==> src/rtl/sha256_msg_sched.sv <==
// SHA-256 message schedule: loads 16 block words serially, then emits W_0..W_{NUM_WORDS-1}.
// Optional macro SHA256_MSG_SCHED_BLKCNT_EN adds a completed-block counter output blk_cnt.
module sha256_msg_sched #(
  parameter int NUM_WORDS = 64
) (
  input  logic        clk,
  input  logic        rst,
  input  logic        in_valid,
  output logic        in_ready,
  input  logic [31:0] in_word,
  output logic        out_valid,
  input  logic        out_ready,
  output logic [31:0] out_word,
  output logic [5:0]  out_idx,
  output logic        out_last,
`ifdef SHA256_MSG_SCHED_BLKCNT_EN
  output logic [31:0] blk_cnt,
`endif
  output logic        busy
);

  // state    | meaning
  // S_LOAD   | t = 0..15, passing input words through and filling the window
  // S_EXPAND | t = 16..NUM_WORDS-1, generating words from the window
  typedef enum logic {S_LOAD = 1'b0, S_EXPAND = 1'b1} state_e;

  localparam logic [6:0] T_END    = 7'(NUM_WORDS);
  localparam logic [5:0] IDX_LAST = 6'(NUM_WORDS - 1);

  state_e            state_q, state_d;
  logic [6:0]        t_q, t_d;
  logic [15:0][31:0] win_q;
  logic [31:0]       out_word_q;
  logic [5:0]        out_idx_q;
  logic              out_valid_q;
  logic              busy_q;

  logic        adv;
  logic        load_fire;
  logic        exp_fire;
  logic        last_take;
  logic [31:0] exp_word;
  logic [31:0] new_word;

  function automatic logic [31:0] sigma0(input logic [31:0] x);
    return {x[6:0], x[31:7]} ^ {x[17:0], x[31:18]} ^ (x >> 3);
  endfunction

  function automatic logic [31:0] sigma1(input logic [31:0] x);
    return {x[16:0], x[31:17]} ^ {x[18:0], x[31:19]} ^ (x >> 10);
  endfunction

  assign adv       = !out_valid_q || out_ready;
  assign out_last  = out_valid_q && (out_idx_q == IDX_LAST);
  assign last_take = out_last && out_ready;
  assign exp_word  = sigma1(win_q[1]) + win_q[6] + sigma0(win_q[14]) + win_q[15];
  assign new_word  = (state_q == S_LOAD) ? in_word : exp_word;

  always_ff @(posedge clk or posedge rst) begin
    if (rst) begin
      state_q <= S_LOAD;
      t_q     <= '0;
    end else begin
      state_q <= state_d;
      t_q     <= t_d;
    end
  end

  // t parks at NUM_WORDS after the last word until that word is consumed.
  always_comb begin
    state_d = state_q;
    t_d     = t_q;
    if (last_take) begin
      state_d = S_LOAD;
      t_d     = '0;
    end else if (load_fire || exp_fire) begin
      t_d = t_q + 7'd1;
      if (load_fire && (t_q == 7'd15)) state_d = S_EXPAND;
    end
  end

  always_comb begin
    in_ready  = 1'b0;
    load_fire = 1'b0;
    exp_fire  = 1'b0;
    case (state_q)
      S_LOAD: begin
        in_ready  = adv && !rst;
        load_fire = adv && !rst && in_valid;
      end
      S_EXPAND: exp_fire = adv && (t_q < T_END);
      default: ;
    endcase
  end

  always_ff @(posedge clk or posedge rst) begin
    if (rst) begin
      win_q       <= '0;
      out_word_q  <= '0;
      out_idx_q   <= '0;
      out_valid_q <= 1'b0;
      busy_q      <= 1'b0;
    end else begin
      if (load_fire || exp_fire) begin
        out_word_q  <= new_word;
        out_idx_q   <= t_q[5:0];
        out_valid_q <= 1'b1;
        win_q       <= {win_q[14:0], new_word};
      end else if (out_ready) begin
        out_valid_q <= 1'b0;
      end
      if (load_fire) busy_q <= 1'b1;
      else if (last_take) busy_q <= 1'b0;
    end
  end

`ifdef SHA256_MSG_SCHED_BLKCNT_EN
  logic [31:0] blk_cnt_q;
  always_ff @(posedge clk or posedge rst) begin
    if (rst) blk_cnt_q <= '0;
    else if (last_take) blk_cnt_q <= blk_cnt_q + 32'd1;
  end
  assign blk_cnt = blk_cnt_q;
`endif

  assign out_valid = out_valid_q;
  assign out_word  = out_word_q;
  assign out_idx   = out_idx_q;
  assign busy      = busy_q;

endmodule

==> config.mk <==
export PLATFORM = ihp-sg13g2
export DESIGN_NAME = sha256_msg_sched
export DESIGN_NICKNAME = d
export VERILOG_FILES = /design/src/rtl/sha256_msg_sched.sv
export SDC_FILE = /design/constraint.sdc
export NUM_CORES = 2
export LEC_CHECK = 0
export ABC_AREA = 1
export CAP_MARGIN = 0
export CORE_AREA = 18 18 285 288
export DETAILED_ROUTE_END_ITERATION = 8
export DIE_AREA = 0 0 303 306
export DONT_BUFFER_PORTS = 1
export GPL_ROUTABILITY_DRIVEN = 0
export HOLD_SLACK_MARGIN = 0.08
export MAX_ROUTING_LAYER = Metal4
export PLACE_DENSITY = 0.85
export SLEW_MARGIN = 20
export SYNTH_ARGS = -nofsm -noshare
export SYNTH_HDL_FRONTEND = slang
export SYNTH_SLANG_ARGS = --single-unit
==> constraint.sdc <==
create_clock -name clk -period 16.3 [get_ports clk]
set_clock_uncertainty 0.05 [all_clocks]
set_input_delay 1.63 -clock clk [delete_from_list [all_inputs] [get_ports clk]]
set_output_delay 1.63 -clock clk [all_outputs]
set_load 0.005 [all_outputs]
# Word-level counts from Yosys, hierarchy flattened
# Cells that the tools add are included.
# Widths: inputs -> output; s select.
# word_totals
elab_cells	60
in_bits	36
output_inout_bits	42
reg_bits	528
# classes
eq_ne	2
n_mux	13
magnitude_cmp	1
addsub	4
reduce_logical	15
n_bitwise	4
# op_table
cell	count
$add 32x32->32	3
$xor 32x32->32	2
$mux 32	1
$xor 32x22->32	1
$xor 32x29->32	1
$mux 7	2
$mux 1	10
$reduce_bool 2->1	4
$add 7x1->7 const B	1
$eq 7x4->1 const B	1
$lt 7x7->1 const B	1
$eq 6x6->1 const B	1
$logic_and 1x1->1	6
$logic_not 1->1	2
$logic_or 1x1->1	2
$reduce_and 2->1	1

# Depth between registers and ports, before layout
# logic_depth
depth_word	9
mapped_depth	50
mapped_depth_nobuf	49

# Least setup slack after synthesis
# No wires, ideal clock.
# synth_path
path_type	input to output
from	in out_ready
to	out in_ready
required_time_ns	14.620
setup_slack_ns	12.809
arrival_ns	1.811
cell_stages	2
n_path_buf	0
path_cell_list	nor2b_1 nor3_1
# synth_via
elab_chain_len	3
# synth_lines
element	line_no	text
start, declared	12	input logic out_ready,
$logic_or 1x1->1	53	assign adv = !out_valid_q || out_ready;
$logic_and 1x1->1	88	in_ready = adv && !rst;
$mux 1	86	case (state_q)
end, declared	9	output logic in_ready,
# Every way passes these cells.

# Final worst setup path
# layout_path
from	in out_ready
to	reg win_q[271] in the netlist's numbering
# layout_via
elab_chain_len	5
word_cells_on_any_way	7
cone_classes	mux (2); reduce/logical (5)
# layout_lines
element	line_no	text
$logic_or 1x1->1 (*)	53	
$logic_and 1x1->1 (2 in a row)	89	load_fire = adv && !rst && in_valid;
$mux 1	86	
$logic_or 1x1->1 (*)	104	if (load_fire || exp_fire) begin
end signal, assigned	108	win_q <= {win_q[14:0], new_word};
end, declared	32	logic [15:0][31:0] win_q;
# Every way passes the cells marked *; elsewhere a longest branch is shown, timed or not.
# A chain may end at the register's enable or synchronous reset.

==> results.py <==
metrics = {
    "outcome": {
        "status": "complete, but fails checks",
        "violations": "max-fanout violations",
    },
    "sta": {
        "post-route-period-util_pct": 24.5,
        "setup_viol": 0,
        "max-slew-margin-rel_pct": 87.1,
        "drv_fanout": 1,
        "fmax_mhz": 251,
        "fin_setup_tns_ns": 0,
        "fin_crit_ns": 3.99,
        "timing.hold.ws_ns": 0.239,
        "finalHoldViolations": 0,
        "tightest_slew_ns": 0.324,
        "finalMaxSlewViolations": 0,
        "rsz0062_at_grt": "false",
    },
    "worst_setup_path": {
        "critPathKind": "in2reg",
        "r2r_slack_ns": 12.53,
        "arrival_ns": 4.22,
        "crit_chain": "nor2b_1, nor3_1, nand2_1, nand2_1, buf_1, buf_1, buf_1, buf_1, buf_1, buf_1, buf_1, buf_1, buf_1, buf_1, buf_1, nand2_1, o21ai_1",
        "cpPeakStageDelay_ns": 0.21,
        "required_ns": 16.53,
        "r2r-end": "out_word[28]$_DFFE_PP0P_",
        "worst_path_max_delay_cell": "nor3_1",
        "crit_top_cell": "buf_1",
        "critPathMaxFanout": 8,
        "cp-start-kind": "input port",
        "reg2reg_depth": 39,
        "endpoint_kind": "flop",
        "rr_startpoint": "win_q[52]$_DFFE_PP0P_",
    },
    "floorplanning": {
        "die_x_um": 303,
        "rows": 71,
        "die_area_mm2": 0.0927,
        "taps": 0,
        "start_util_pct": 64.1,
        "die_h_um": 306,
        "core_area_mm2": 0.0715,
        "ios": 78,
    },
    "synthesis": {
        "ys_ff_latch": 528,
        "ys.flop_type": "dfrbpq_1",
        "yosys_warnings": 1,
        "synth_fp_nets": 2825,
        "avgSynthCellArea_um2": 16.4,
        "synth_area_mm2": 0.0458,
        "ys_seq_area_share_pct": 56.4,
        "synth_cells": 2789,
        "ys_types": 29,
    },
    "job": {
        "drv_cap": 0,
    },
    "routing": {
        "drt.antenna.violating_nets": 0,
        "wire_per_inst_um": 30.0,
        "drt_iter0_markers": 1472,
        "first_pass_iters": 6,
        "drt_wl_total_mm": 87.6,
        "drc": 0,
        "vias": 19400,
        "viasPerCell": 6.65,
    },
    "cts": {
        "postCtsHoldBufs": 0,
        "path_clk_slew_ns": 0.03,
        "cts_made_buffers": 83,
        "cts.path.max_buffers": 3,
        "postCtsSetupBuffers": 0,
        "ctsResizeCount": 0,
        "root_buffer": "buf_8",
        "htree_levels": 4,
        "cts_tree": "built",
        "cts.sinks": 528,
        "clk_latency_ns": 0.42,
    },
    "grt": {
        "track_usage_pct": 16.8,
        "antenna_found_initial": 0,
        "grt_start_max_net_pins": 17,
        "grt_pass1_wl_mm": 136,
        "grt_pass1_vias": 19000,
        "overflow": 0,
    },
    "hold_path": {
        "min_from": "win_q[398]$_DFFE_PP0P_",
        "hp-class": "reg2reg",
        "whs_path_depth": 2,
        "hold_end": "win_q[430]$_DFFE_PP0P_",
    },
    "finish": {
        "multi_input_area_mm2": 0.0163,
        "regArea_mm2": 0.0259,
        "fillCellCount": 2885,
        "synthToLayoutAreaGrowth_pct": 9.55,
        "num_antenna_cells": 0,
        "layout.nets": 2946,
        "layout-drive-gt1-share_pct": 5.85,
    },
    "placement": {
        "portBuffers": 0,
        "hpwlAfterDp_mm": 62.0,
    },
}
==> critical path, delay by kind of cell <==
kind | cells | cell delay [ns]
AND/OR/NAND/NOR | 5 | 0.59
buffers and inverters | 11 | 1.96
AO/OA/AOI/OAI | 1 | 0.05
==> routing by layer <==
| layer | vias to the layer above | GRT usage (%) | wire length [µm] |
|---|---|---|---|
| Metal5 | - | - | 0 |
| Metal1 | 9400 | - | - |
| Metal4 | 0 | 0.578 | 5610 |
| Metal3 | 829 | 17.0 | 34900 |
| Metal2 | 9198 | 32.9 | 47100 |
==> worst max path at each step <==
stage          startpoint                     end  slack (ns)  cells after the start
5_1_grt         out_ready  win_q[258]$_DFFE_PP0P_       12.15                     17
6_report        out_ready  win_q[271]$_DFFE_PP0P_       12.31                     17
3_5_place_dp    out_ready  win_q[271]$_DFFE_PP0P_       12.02                     17
3_3_place_gp    out_ready  win_q[271]$_DFFE_PP0P_       12.16                     17
4_1_cts         out_ready  win_q[271]$_DFFE_PP0P_       12.40                     17
2_1_floorplan         rst        busy$_DFFE_PP0P_        5.55                      1
==> cells in the final DEF (no fill, tap or decap), drive strengths merged <==
cell | synthesis | layout
xor2 | 95 | 95
buf | 224 | 358
inv | 323 | 323
a21o | 2 | 2
nand2 | 405 | 405
nand3b | 4 | 4
and2 | 11 | 11
nor2 | 276 | 276
nor2b | 18 | 18
dfrbpq | 528 | 528
mux2 | 36 | 36
xnor2 | 159 | 159
nor3 | 12 | 12
o21ai | 326 | 326
nand4 | 2 | 2
a21oi | 272 | 272
or2 | 2 | 2
a22oi | 1 | 1
nand2b | 52 | 52
nand3 | 40 | 40
==> cells by family after synthesis <==
logic type,count (synthesis),share of synthesized area (%)
and+or+nand+nor,822,14.2
muxes,36,1.42
buffers and inverters,548,7.98
DFF,528,56.4
xor gates and xnor gates,254,8.04
AOI/OAI and AO/OA,601,11.9
==> registers in the layout, summed over array words and instances, names as in the netlist <==
name	flops
win_q	480
out_word	32
t_q	7
out_idx	6
busy	1
out_valid	1
state_q	1
==> cell usage after synthesis (8+ instances only) <==
| cell type | n | area share [%] |
|---|---|---|
| mux2_1 | 36 | 1.4 |
| nand3_1 | 40 | 0.79 |
| nor3_1 | 12 | 0.24 |
| nand2_1 | 345 | 5.5 |
| xnor2_1 | 159 | 5.0 |
| nor2_1 | 276 | 4.4 |
| nor2b_1 | 18 | 0.36 |
| a21oi_1 | 272 | 5.4 |
| buf_1 | 203 | 3.2 |
| o21ai_1 | 326 | 6.5 |
| inv_1 | 321 | 3.8 |
| and2_1 | 11 | 0.22 |
| dfrbpq_1 | 528 | 56 |
| nand2_2 | 60 | 1.4 |
| nand2b_1 | 41 | 0.81 |
| buf_8 | 8 | 0.41 |
| xor2_1 | 95 | 3.0 |
| nand2b_2 | 11 | 0.35 |
==> final cells by class <==
class	count	area share (%)
Sequential cell	528	51.5
Timing Repair Buffer	261	3.77
Multi-Input combinational cell	1713	32.5
Inverter	323	3.51
Clock buffer	97	8.72
==> stage by stage <==
step           cell area, µm²  util, %  std cells  worst slack (ns)
2_1_floorplan           45800        -       2789              5.55
6_report                50200     70.2       2922             12.31
3_3_place_gp            45800     64.1       2825             12.16
5_1_grt                 50200     70.2       2922             12.15
4_1_cts                 50200     70.2       2922             12.40
3_5_place_dp            45800     64.1       2825             12.02
Power is not shown: default switching activity piles up to over one toggle a cycle in this logic, so the estimate is an artifact.
